### src/rtl/traffic_pkg.sv
// Shared definitions for the intersection light controller and its monitor:
// lamp codes, tracked phase encodings and default phase lengths.
package traffic_pkg;

    // Car lamp codes driven by the controller
    localparam logic [3:0] CAR_RED    = 4'b1000;
    localparam logic [3:0] CAR_YELLOW = 4'b0100;
    localparam logic [3:0] CAR_LEFT   = 4'b0010;
    localparam logic [3:0] CAR_GREEN  = 4'b0001;
    localparam logic [3:0] CAR_NONE   = 4'b0000;

    // Walker lamp codes driven by the controller
    localparam logic [1:0] WALK_RED   = 2'b10;
    localparam logic [1:0] WALK_GREEN = 2'b01;
    localparam logic [1:0] WALK_NONE  = 2'b00;

    // Default phase lengths in cycles
    localparam int GREEN_MIN_DEF  = 20;
    localparam int GREEN_MAX_DEF  = 21;
    localparam int YELLOW_LEN_DEF = 2;
    localparam int LEFT_LEN_DEF   = 10;
    localparam int RED_LEN_DEF    = 34;

    localparam logic [6:0] CNT_SAT = 7'd127;

    // Tracked phase, as reported on o_phase
    typedef enum logic [2:0] {
        PH_IDLE  = 3'd0,
        PH_GREEN = 3'd1,
        PH_YEL1  = 3'd2,
        PH_LEFT  = 3'd3,
        PH_YEL2  = 3'd4,
        PH_RED   = 3'd5
    } phase_t;

    // Raw phase decoded from the car lamp code alone
    typedef enum logic [2:0] {
        RAW_NONE   = 3'd0,
        RAW_GREEN  = 3'd1,
        RAW_YELLOW = 3'd2,
        RAW_LEFT   = 3'd3,
        RAW_RED    = 3'd4
    } raw_t;

    // The only phase that may follow each phase in a healthy controller
    function automatic phase_t legal_next(input phase_t p);
        case (p)
            PH_IDLE:  return PH_GREEN;
            PH_GREEN: return PH_YEL1;
            PH_YEL1:  return PH_LEFT;
            PH_LEFT:  return PH_YEL2;
            PH_YEL2:  return PH_RED;
            PH_RED:   return PH_GREEN;
            default:  return PH_GREEN;
        endcase
    endfunction

endpackage

### src/rtl/traffic_code_decode.sv
// Combinational lamp-code decoder: maps the car code to a raw phase and flags
// any car or walker code the controller should never drive.
module traffic_code_decode
    import traffic_pkg::*;
(
    input  logic [3:0] car_code,
    input  logic [1:0] walker_code,
    output logic [2:0] raw_phase,
    output logic       illegal
);

    // Decode car code to raw phase; anything unlisted or walker 2'b11 is illegal
    always_comb begin
        raw_phase = RAW_NONE;
        illegal   = 1'b0;
        case (car_code)
            CAR_NONE:   raw_phase = RAW_NONE;
            CAR_GREEN:  raw_phase = RAW_GREEN;
            CAR_YELLOW: raw_phase = RAW_YELLOW;
            CAR_LEFT:   raw_phase = RAW_LEFT;
            CAR_RED:    raw_phase = RAW_RED;
            default:    illegal   = 1'b1;
        endcase
        if (walker_code == 2'b11) begin
            illegal = 1'b1;
        end
    end

endmodule

### src/rtl/traffic_monitor.sv
// Passive checker beside the light controller: tracks the phase sequence,
// measures phase lengths, counts full cycles and keeps sticky error flags.
module traffic_monitor
    import traffic_pkg::*;
#(
    parameter int GREEN_MIN  = GREEN_MIN_DEF,
    parameter int GREEN_MAX  = GREEN_MAX_DEF,
    parameter int YELLOW_LEN = YELLOW_LEN_DEF,
    parameter int LEFT_LEN   = LEFT_LEN_DEF,
    parameter int RED_LEN    = RED_LEN_DEF
) (
    input  logic        clk,
    input  logic        reset_n,
    input  logic [3:0]  i_car_traffic,
    input  logic [1:0]  i_walker_traffic,
    input  logic        i_err_clr,
    output logic [2:0]  o_phase,
    output logic [6:0]  o_phase_cnt,
    output logic [15:0] o_cycles,
    output logic        o_err_code,
    output logic        o_err_seq,
    output logic        o_err_len,
    output logic        o_err_conflict
);

    phase_t      state, state_nxt, target;
    logic [6:0]  cnt, cnt_nxt;
    logic [15:0] cycles, cycles_nxt;
    logic        err_code, err_seq, err_len, err_conf;
    logic        err_code_nxt, err_seq_nxt, err_len_nxt, err_conf_nxt;
    logic        set_code, set_seq, set_len, set_conf;
    logic [2:0]  raw_bits;
    raw_t        raw;
    logic        illegal;

    traffic_code_decode u_decode (
        .car_code    (i_car_traffic),
        .walker_code (i_walker_traffic),
        .raw_phase   (raw_bits),
        .illegal     (illegal)
    );

    assign raw = raw_t'(raw_bits);

    // A saturated count is never a legal length, whatever the parameters say
    function automatic logic len_ok(input phase_t p, input logic [6:0] n);
        int lo;
        int hi;
        lo = 0;
        hi = 0;
        case (p)
            PH_GREEN: begin lo = GREEN_MIN;  hi = GREEN_MAX;  end
            PH_YEL1,
            PH_YEL2:  begin lo = YELLOW_LEN; hi = YELLOW_LEN; end
            PH_LEFT:  begin lo = LEFT_LEN;   hi = LEFT_LEN;   end
            PH_RED:   begin lo = RED_LEN;    hi = RED_LEN;    end
            default:  begin lo = 0;          hi = 0;          end
        endcase
        return (n != CNT_SAT) && (int'(n) >= lo) && (int'(n) <= hi);
    endfunction

    // Next-state, count, cycle and flag logic for one sample
    always_comb begin
        state_nxt  = state;
        cnt_nxt    = cnt;
        cycles_nxt = cycles;
        target     = state;
        set_code   = 1'b0;
        set_seq    = 1'b0;
        set_len    = 1'b0;
        set_conf   = 1'b0;
        if (illegal) begin
            // Bad code: hold everything and skip the conflict check
            set_code = 1'b1;
        end else begin
            case (raw)
                RAW_NONE:   target = PH_IDLE;
                RAW_GREEN:  target = PH_GREEN;
                RAW_LEFT:   target = PH_LEFT;
                RAW_RED:    target = PH_RED;
                RAW_YELLOW: target = (state == PH_LEFT || state == PH_YEL2) ? PH_YEL2 : PH_YEL1;
                default:    target = PH_IDLE;
            endcase
            if (target == state) begin
                cnt_nxt = (cnt == CNT_SAT) ? cnt : cnt + 7'd1;
            end else begin
                state_nxt = target;
                cnt_nxt   = 7'd1;
                // Dropping to IDLE means the controller stopped: never an error
                if (target != PH_IDLE) begin
                    if (target != legal_next(state)) begin
                        set_seq = 1'b1;
                    end
                    if (state != PH_IDLE && !len_ok(state, cnt)) begin
                        set_len = 1'b1;
                    end
                    if (state == PH_RED && target == PH_GREEN) begin
                        cycles_nxt = cycles + 16'd1;
                    end
                end
            end
            case (raw)
                RAW_GREEN, RAW_YELLOW, RAW_LEFT: set_conf = (i_walker_traffic != WALK_RED);
                RAW_NONE:                        set_conf = (i_walker_traffic != WALK_NONE);
                default:                         set_conf = 1'b0;
            endcase
        end
        // A new error in the clearing cycle survives the clear
        err_code_nxt = (err_code & ~i_err_clr) | set_code;
        err_seq_nxt  = (err_seq  & ~i_err_clr) | set_seq;
        err_len_nxt  = (err_len  & ~i_err_clr) | set_len;
        err_conf_nxt = (err_conf & ~i_err_clr) | set_conf;
    end

    // State, counters and sticky flags; reset discards any partial phase
    always_ff @(posedge clk or negedge reset_n) begin
        if (!reset_n) begin
            state    <= PH_IDLE;
            cnt      <= 7'd0;
            cycles   <= 16'd0;
            err_code <= 1'b0;
            err_seq  <= 1'b0;
            err_len  <= 1'b0;
            err_conf <= 1'b0;
        end else begin
            state    <= state_nxt;
            cnt      <= cnt_nxt;
            cycles   <= cycles_nxt;
            err_code <= err_code_nxt;
            err_seq  <= err_seq_nxt;
            err_len  <= err_len_nxt;
            err_conf <= err_conf_nxt;
        end
    end

    assign o_phase        = state;
    assign o_phase_cnt    = cnt;
    assign o_cycles       = cycles;
    assign o_err_code     = err_code;
    assign o_err_seq      = err_seq;
    assign o_err_len      = err_len;
    assign o_err_conflict = err_conf;

endmodule

### config.mk
export PLATFORM = ihp-sg13g2
export DESIGN_NAME = traffic_monitor
export DESIGN_NICKNAME = d
export VERILOG_FILES = /design/src/rtl/traffic_pkg.sv /design/src/rtl/traffic_code_decode.sv /design/src/rtl/traffic_monitor.sv
export SDC_FILE = /design/constraint.sdc
export NUM_CORES = 1
export LEC_CHECK = 0
export ABC_AREA = 1
export BUFFER_PORTS_ARGS = -buffer_cell sg13g2_buf_1
export CAP_MARGIN = 20
export CORE_ASPECT_RATIO = 0.75
export CORE_MARGIN = 20
export CORE_UTILIZATION = 56
export CTS_CLUSTER_DIAMETER = 150
export DETAILED_ROUTE_END_ITERATION = 10
export PLACE_DENSITY_LB_ADDON = 0.3
export SYNTH_ARGS = -nofsm -noshare
export SYNTH_HDL_FRONTEND = slang
export SYNTH_HIERARCHICAL = 1
export SYNTH_SLANG_ARGS = --single-unit
export TNS_END_PERCENT = 5
### constraint.sdc
create_clock -name clk -period 1.95 [get_ports clk]
set_input_delay 0.2925 -clock clk [delete_from_list [all_inputs] [get_ports clk]]
set_output_delay 0.2925 -clock clk [all_outputs]
set_load 0.005 [all_outputs]
==> results by group, run 1 <==
CTS
  – Total CTS buffers: 9
  – CTS tree: built
  – Hold_buf cts: 0
  – Clock Latency Late Sink: 220 ps
  – Max clock buf depth: 2
  – H-Tree Level Count: 3
  – Setup Buffers After CTS: 0
  – Clock sinks: 30
  – Reg clk slew, reported paths: 40 ps
  – CTS root buf: buf_4
  – Post-CTS resize count: 0

Global routing
  – First-pass GRT wire length: 9730 um
  – Total track usage: 6.42%
  – Total grt overflow: 0
  – Largest net degree at the start of global routing: 9
  – Vias in the first global route: 1690
  – Initial antenna violation count: 0

Timing
  – Minimum clock period: 1670 ps
  – Worst slew margin: 82.6%
  – Measured slew at the worst slew-check pin: 437 ps
  – Max Transition Viols Final: 0
  – RSZ-0062 raised after global routing: false
  – Skew final: 5.43 ps
  – Setup TNS: 0 ps
  – Final period utilization: 85.7%
  – Max-fanout violation count: 0
  – Setup violators final: 0
  – Max Fclk: 598 MHz
  – Final hold vios: 0

Die
  – Site Rows: 16
  – Initial core utilization: 61.7%
  – Height of the die: 106 um
  – Tapcell count: 0
  – Die Area: 13600 um2
  – Ports: 39
  – Core Box Area: 5310 um2
  – Die Wd: 128 um

Placement
  – Gpl congestion: 0.483
  – Area after DPL: 3590 um2
  – Inst Count DP: 279
  – PortBufs: 38
  – DP HPWL: 4860 um

Setup path
  – Setup crit end kind: flip-flop
  – Crit path largest cell delay: 170 ps
  – R2r startpoint: o_phase[0]
  – Worst R2R Setup Slack: 450 ps
  – CP Launch Type: primary input
  – Cell mode on critical path: nand2_1
  – CP Class: primary input to flip-flop
  – Crit path cell chain: buf_1, nor2_2, nand3_1, inv_1, inv_2, nor3_2, nor2_2, nand2_2, nand2_1, nand2_1, nor2b_1, nand2_2, nand3_1, buf_1, inv_4, nand2_1, xnor2_1
  – Crit path max fanout: 6
  – Critical path buffers and inverters: 5
  – Critical path arrival: 1760 ps
  – Crit-path slowest cell: buf_1
  – Worst Path Required: 2040 ps
  – Reg2reg end: o_cycles[1]
  – Delay-heaviest family, CP: simple AND/OR/NAND/NOR gates
  – Reg2Reg Depth: 13

Route
  – Routed wl Metal4: 110 um
  – Metal3 WL: 2930 um
  – Uppermost layer routed: Metal4
  – Initial drt markers: 83
  – WL final: 5940 um
  – First-pass DRT Iterations: 4
  – Wirelength per Cell: 20.5 um
  – Vias post-DR: 1615
  – DRC viols: 0
  – Metal2 WL: 2900 um
  – Routed vias/inst: 5.57
  – Detail Route Antenna Nets: 0

Power and ir drop
  – Leak: 115 nW
  – Power density cells: 421 nW/um2
  – Power Total: 1.57 mW
  – Peak VDD IR: 0.00368 V

Yosys
  – Yosys reg bits: 30
  – Post-synthesis instance area: 3280 um2
  – Sequential fraction of the synthesis area: 44.8%
  – Avg Cell Area, Syn: 14.0 um2
  – Post-Syn Nets: 243
  – Yosys warns: 4
  – Synth unique cells: 25
  – Mapped Cells: 234

Finish
  – Area Growth Syn to Fin: 13.9%
  – Antenna fix cells: 0
  – Most common cell after layout, fill and taps aside: buf_1
  – Most frequent cells in the layout: buf_1 (46), inv_1 (38), nand2_1 (33)
  – Nets@finish: 299
  – Share of cells above drive strength 1: 15.5%
  – Layout Cells excl Fill: 290
  – Post-route cell area: 3740 um2

Worst hold path
  – Hold EP: o_err_seq
  – Hold Crit Depth: 2
  – Hold crit path type: primary input to flip-flop
  – Hold_sp: i_err_clr

Flow run
  – Max Cap Viol: 0

Outcome
  – Outcome: finished, final reports clean
[per-stage QoR]
stage / setup slack [ps] / hold WS [ps] / util, %
4_1_cts: 296 / 271 / 70.3
3_3_place_gp: 95.0 / 279 / 67.7
2_1_floorplan: 351 / 277 / -
5_1_grt: 160 / 274 / 70.3
3_5_place_dp: 73.9 / 282 / 67.7
6_report: 278 / 280 / 70.3
[worst register-to-register path, delay by kind of cell, from the launching register on]
kind          cells  stage delay (ps)
buf+inv           2              240
xor+xnor          1               90
simple gates     10              790
flops             1              250
[worst max-delay path by stage]
stage / startpoint / to / slack, ps / cells after the start
finish: i_car_traffic[2] / o_cycles[1] / 280 / 17
detailed placement: i_car_traffic[2] / o_cycles[1] / 70 / 17
CTS: i_car_traffic[2] / o_cycles[1] / 300 / 17
floorplan: i_car_traffic[0] / o_phase_cnt[0] / 350 / 16
global route: i_car_traffic[0] / o_cycles[9] / 160 / 17
global placement: i_car_traffic[2] / o_cycles[9] / 90 / 17
[Yosys cell counts]
master,instances,area (um2)
nor2_1,20,145
nand2_1,33,240
xor2_1,2,29.0
nand4_1,4,43.5
xnor2_1,10,145
nor2b_1,3,27.2
o21ai_1,21,191
buf_4,2,29.0
a21oi_1,7,63.5
nor2_2,7,76.2
nand3b_1,1,12.7
a21oi_2,4,58.1
nor3_2,4,65.3
inv_1,36,196
a22oi_1,2,21.7
nand2b_1,2,18.1
inv_4,2,21.8
nor3_1,5,45.4
a21o_1,1,12.7
nand3_1,19,172
nor2b_2,1,12.7
dfrbpq_1,30,1470
nor4_1,1,10.9
nand2_2,14,152
inv_2,3,21.8
[state kept, by name, indices dropped and copies added (netlist names)]
register,count
o_err_conflict,1
o_phase_cnt,7
o_phase,3
o_err_seq,1
o_err_code,1
o_cycles,16
o_err_len,1
[report_power, final]
part	switching (mW)	internal [mW]
sequential	0.0478	0.903
clock	0.147	0.171
combinational	0.189	0.116
total	0.383	1.19
[kinds of logic after synthesis]
family,count (synthesis),synth area share [%]
xor gates and xnor gates,12,5.31
AOI/OAI and AO/OA,35,10.6
and+or+nand+nor,114,31.1
DFF,30,44.8
buffers and inverters,43,8.19
[area by class of cell]
cell class / count / area, um2
Clock buffer: 9 / 131
Clock inverter: 2 / 10.9
Fill cell: 269 / 1580
Inverter: 41 / 240
Multi-Input combinational cell: 161 / 1540
Sequential cell: 30 / 1470
Timing Repair Buffer: 47 / 343
[metal layers]
metal   GRT usage [%]  vias to the layer above
Metal4              0                        0
Metal2           14.8                      712
Metal5              0                        -
Metal1              -                      880
Metal3           11.3                       23
No activity file was read; power rests on OpenSTA's default activity.
==> run 2: changes to the inputs <==
- SETUP_SLACK_MARGIN: unset -> 0.5
==> run 2 against run 1 <==
Net effect:
- critical path depth unchanged
- sequential power is essentially flat
- clock-buffer cell count stayed put
- total power rose by 2.8%
- routed wire length up 9.4%
- final cell count up 6.2%
- sequential share of layout area fell by 2.2 points
- design area grew 5.8%
- global-route usage up 0.58 points
- critical endpoint is now o_cycles[14]
- largest cell class unchanged
- largest power group unchanged
==> results by group, run 2 (same netlist as run 1, synthesis figures left out) <==
CTS
  – CTS tree: built
  – Clock Latency Late Sink: 210 ps
  – H-Tree Level Count: 3
  – Max clock buf depth: 2
  – Clock sinks: 30
  – Reg clk slew, reported paths: 40 ps
  – Hold_buf cts: 0
  – CTS root buf: buf_4
  – Total CTS buffers: 9

Finish
  – Layout Cells excl Fill: 308
  – Layout fillers: 266
  – Max reg flops: 16
  – Area Growth Syn to Fin: 20.5%
  – Most frequent cells in the layout: buf_1 (57), inv_1 (35), nand2_1 (30), dfrbpq_1 (30), o21ai_1 (21)
  – Post-route cell area: 3950 um2
  – Share of cells above drive strength 1: 20.8%
  – Antenna fix cells: 0
  – Nets@finish: 317
  – Most common cell after layout, fill and taps aside: buf_1

Placement
  – DP HPWL: 4900 um
  – Area after DPL: 3620 um2
  – PortBufs: 38
  – Inst Count DP: 280
  – Gpl congestion: 0.494

Setup path
  – Critical path arrival: 1650 ps
  – Reg2Reg Depth: 13
  – Reg2reg end: o_cycles[14]
  – Setup crit end kind: flip-flop
  – CP Launch Point: i_car_traffic[2]
  – Worst R2R Setup Slack: 450 ps
  – R2r startpoint: o_phase[2]
  – Crit path max fanout: 5
  – CP Launch Type: primary input
  – Crit path to: o_cycles[14]
  – CP Class: primary input to flip-flop
  – Worst Path Required: 2050 ps

Timing
  – Setup TNS: 0 ps
  – Skew final: 3.07 ps
  – Max-fanout violation count: 0
  – Worst slew margin: 91.1%
  – Hold_ws: 276 ps
  – Measured slew at the worst slew-check pin: 222 ps
  – Final period utilization: 79.2%
  – Max Transition Viols Final: 0
  – RSZ-0062 raised after global routing: true
  – Minimum clock period: 1540 ps
  – Setup violators final: 0
  – Final hold vios: 0
  – Max Fclk: 647 MHz

Die
  – Tapcell count: 0
  – Initial core utilization: 61.7%
  – Ports: 39
  – Die Area: 13600 um2
  – Core Box Area: 5310 um2
  – Height of the die: 106 um
  – Site Rows: 16
  – Die Wd: 128 um

Global routing
  – Initial antenna violation count: 0
  – First-pass GRT wire length: 10600 um
  – Total track usage: 7.00%
  – Largest net degree at the start of global routing: 9
  – Vias in the first global route: 1836
  – Total grt overflow: 0

Route
  – WL final: 6500 um
  – First-pass DRT Iterations: 4
  – Routed vias/inst: 5.63
  – Initial drt markers: 70
  – Detail Route Antenna Nets: 0
  – Wirelength per Cell: 21.1 um
  – Vias post-DR: 1734
  – DRC viols: 0

Worst hold path
  – Hold_sp: i_err_clr
  – Hold crit path type: primary input to flip-flop
  – Hold Crit Depth: 2

Power and ir drop
  – Leak: 103 nW
  – Power density cells: 409 nW/um2
  – Peak VDD IR: 0.00441 V

Outcome
  – Outcome: finished, final reports clean

Flow run
  – Max Cap Viol: 0
-- run 2: critical path, stage by stage --
cell and delay (ps):
buf_2 80, nor2_2 60, nand3_1 140, inv_2 90
inv_4 40, nor3_2 130, nor2_2 80, nand3_1 60
nand2_1 60, nor2b_2 90, nand2_2 50, nand3_1 150
buf_2 120, nor2_2 60, nand2_1 60, nand2_1 40
nand2_1 40
-- run 2: report_power, final --
group | switching [mW] | total, mW | internal [mW]
clock network | 0.140 | 0.311 | 0.171
registers | 0.0503 | 0.953 | 0.903
logic | 0.215 | 0.353 | 0.138
-- run 2: area by class of cell --
class	instances	area (um2)	share of cell area [%]
Inverter	41	256	6.47
Sequential cell	30	1470	37.2
Clock buffer	9	131	3.30
Multi-Input combinational cell	161	1590	40.1
Timing Repair Buffer	65	501	12.7
Clock inverter	2	10.9	0.275
-- run 2: worst min path at each step --
| stage | to | slack, ps |
|---|---|---|
| finish | o_err_len | 280 |
| global route | o_err_code | 260 |
| CTS | o_err_len | 260 |
| detailed placement | o_err_len | 280 |
| global placement | o_err_code | 280 |
| floorplan | o_err_code | 280 |
-- run 2: through the flow --
step                power [mW]  util (%)  worst slack, ps
global placement          1.27      68.2              148
finish                    1.62      74.4              406
CTS                       1.61      73.4              490
global route              1.71      74.4              282
detailed placement        1.28      68.2              112
floorplan                 1.17         -              442
-- run 2: repair_timing --
action / CTS / global route
gates cloned: 0 / 0
pin swaps: 8 / 6
resized for setup: 8 / 9
setup endpoints to repair: 24 / 26
setup buffers: 16 / 1
-- run 2: metal layers --
layer / GRT usage, % / vias to the layer above / routed length [um]
Metal1: - / 919 / -
Metal2: 16.5 / 771 / 3210
Metal5: 0 / - / 0
Metal4: 0 / 0 / 211
Metal3: 12.0 / 44 / 3080
==> run 3: changes to the inputs <==
- CORE_UTILIZATION: 56 -> 50
- clock period: 1.95 -> 1.4 ns (I/O delays scaled with it)
==> run 3 against run 2 <==
Net effect:
- hold slack got worse by 86 ps
- final cell count rose by 13%
- critical path depth fell by 1
- total power rose by 44%
- global-route usage rose by 0.26 points
- the run now ends with negative setup slack unresolved
- core utilization fell by 1.0 points
- sequential cell count did not move
- critical endpoint is now o_cycles[12]
==> results by group, run 3 (same netlist as run 1, synthesis figures left out) <==
Outcome
  – Outcome: complete, but fails checks
  – Failing checks: negative setup slack

Timing
  – Max Fclk: 654 MHz
  – Max-fanout violation count: 0
  – Final hold vios: 0
  – Setup violators final: 27
  – Worst slew margin: 91.2%
  – Minimum clock period: 1530 ps
  – Final period utilization: 109%
  – Setup TNS: -2020 ps
  – Max Transition Viols Final: 0
  – Measured slew at the worst slew-check pin: 220 ps
  – RSZ-0062 raised after global routing: true
  – Skew final: 6.59 ps
  – Final worst slack: -129 ps

Power and ir drop
  – Power Total: 2.33 mW
  – Power density cells: 530 nW/um2
  – Clk network pwr share: 18.9%
  – Switching share of power: 24.9%
  – Leak: 131 nW
  – Psw: 0.580 mW
  – Seq pwr share: 56.6%
  – Combinational share of power: 24.4%
  – Peak VDD IR: 0.00674 V
  – Cell Int Power: 1.75 mW

CTS
  – Max clock buf depth: 2
  – H-Tree Level Count: 3
  – Reg clk slew, reported paths: 40 ps
  – CTS tree: built
  – Clock Latency Late Sink: 220 ps
  – CTS root buf: buf_4
  – Clock sinks: 30
  – Total CTS buffers: 9

Die
  – Core Box Area: 5980 um2
  – Tapcell count: 0
  – Initial core utilization: 54.8%
  – Die Area: 14700 um2
  – Site Rows: 17
  – Height of the die: 110 um
  – Ports: 39
  – Die Wd: 134 um

Global routing
  – Total track usage: 7.27%
  – Vias in the first global route: 1910
  – Largest net degree at the start of global routing: 9
  – First-pass GRT wire length: 11900 um
  – Initial antenna violation count: 0
  – Total grt overflow: 0

Finish
  – Area Growth Syn to Fin: 33.9%
  – Most frequent cells in the layout: buf_1 (92), inv_1 (34), nand2_1 (29)
  – Antenna fix cells: 0
  – Post-route cell area: 4390 um2
  – Util after Layout: 73.4%
  – Layout fillers: 270
  – Max reg flops: 16
  – Most common cell after layout, fill and taps aside: buf_1
  – Nets@finish: 358
  – Share of cells above drive strength 1: 21.8%

Flow run
  – Max Cap Viol: 0

Worst hold path
  – Hold crit path type: primary input to flip-flop
  – Hold Crit Depth: 2
  – Hold_sp: i_err_clr
  – Hold EP: o_err_conflict

Setup path
  – Critical path arrival: 1630 ps
  – Reg2reg end: o_cycles[12]
  – R2r startpoint: o_phase[2]
  – CP Launch Type: primary input
  – CP Class: primary input to flip-flop
  – Crit path max fanout: 8
  – Setup crit end kind: flip-flop
  – Worst R2R Setup Slack: -40 ps
  – Reg2Reg Depth: 14
  – Worst Path Required: 1500 ps

Route
  – DRC viols: 0
  – Initial drt markers: 103
  – Routed vias/inst: 5.52
  – Metal3 WL: 3230 um
  – Routed wl Metal4: 401 um
  – Metal2 WL: 3840 um
  – Wirelength per Cell: 21.4 um
  – First-pass DRT Iterations: 4
  – Detail Route Antenna Nets: 0
  – Vias post-DR: 1925
  – WL final: 7470 um

Placement
  – DP HPWL: 5170 um
  – Area after DPL: 3840 um2
  – PortBufs: 38
  – Gpl congestion: 0.492
[run 3: cell types whose count changed in the layout (fill, tap and decap cells not counted), sizes merged]
cell  delta
buf     +41
[run 3: layer usage]
metal   vias to the layer above  part of all wire [%]  track usage (%)
Metal5                        -                     0                0
Metal4                        0                   5.4                0
Metal3                       61                    43             11.2
Metal2                      857                    51             18.8
Metal1                     1007                     -                -
[run 3: layout make-up]
cell class              instances  area, um2  share of cell area [%]
clock buffers                   9        131                    2.97
flip-flops and latches         30       1480                    33.6
clock inverters                 2       10.9                   0.248
multi-input cells             161       1590                    36.1
inverters                      41        272                    6.20
repair buffers                106        916                    20.9
[run 3: metrics by stage]
stage	hold slack, ps	setup slack (ps)	std cells
floorplan	277	-25.2	234
global placement	277	-191	307
detailed placement	289	-264	307
CTS	180	26.7	346
global route	198	-207	349
finish	190	-129	349
[run 3: worst max-delay path, cell delays in order]
cell     delay [ps]
buf_16           60
nor2_2           60
nand3_1         160
inv_2           110
inv_4            50
nor3_2          110
nor2_2           90
nand3_1          60
nand2_1          60
nor2b_2          90
nand2_2          40
nand3_1         170
buf_8           150
nor3_2           90
nor2_1           60
nor2b_1          50
[run 3: what timing repair did]
item,in CTS,in global routing
gates resized for setup,23,9
cloned,0,0
setup buffers,28,3
setup endpoints to repair,29,31
pin swaps,14,7
hold buffers,0,0
[run 3: worst max-delay path by stage]
stage | from | to | cells after the start
2_1_floorplan | i_car_traffic[0] | o_phase_cnt[0] | 16
3_3_place_gp | i_car_traffic[1] | o_cycles[6] | 16
3_5_place_dp | i_car_traffic[2] | o_cycles[6] | 15
4_1_cts | i_car_traffic[0] | o_cycles[14] | 18
5_1_grt | i_car_traffic[2] | o_cycles[12] | 16
6_report | i_car_traffic[2] | o_cycles[12] | 16
[run 3: power by group through the flow]
stage	Combinational, mW	Clock, mW	Sequential [mW]
after floorplan	0.301	0	1.32
after global placement	0.489	0	1.32
after detailed placement	0.495	0	1.32
after CTS	0.540	0.453	1.32
after global routing	0.630	0.480	1.33
final	0.568	0.441	1.32
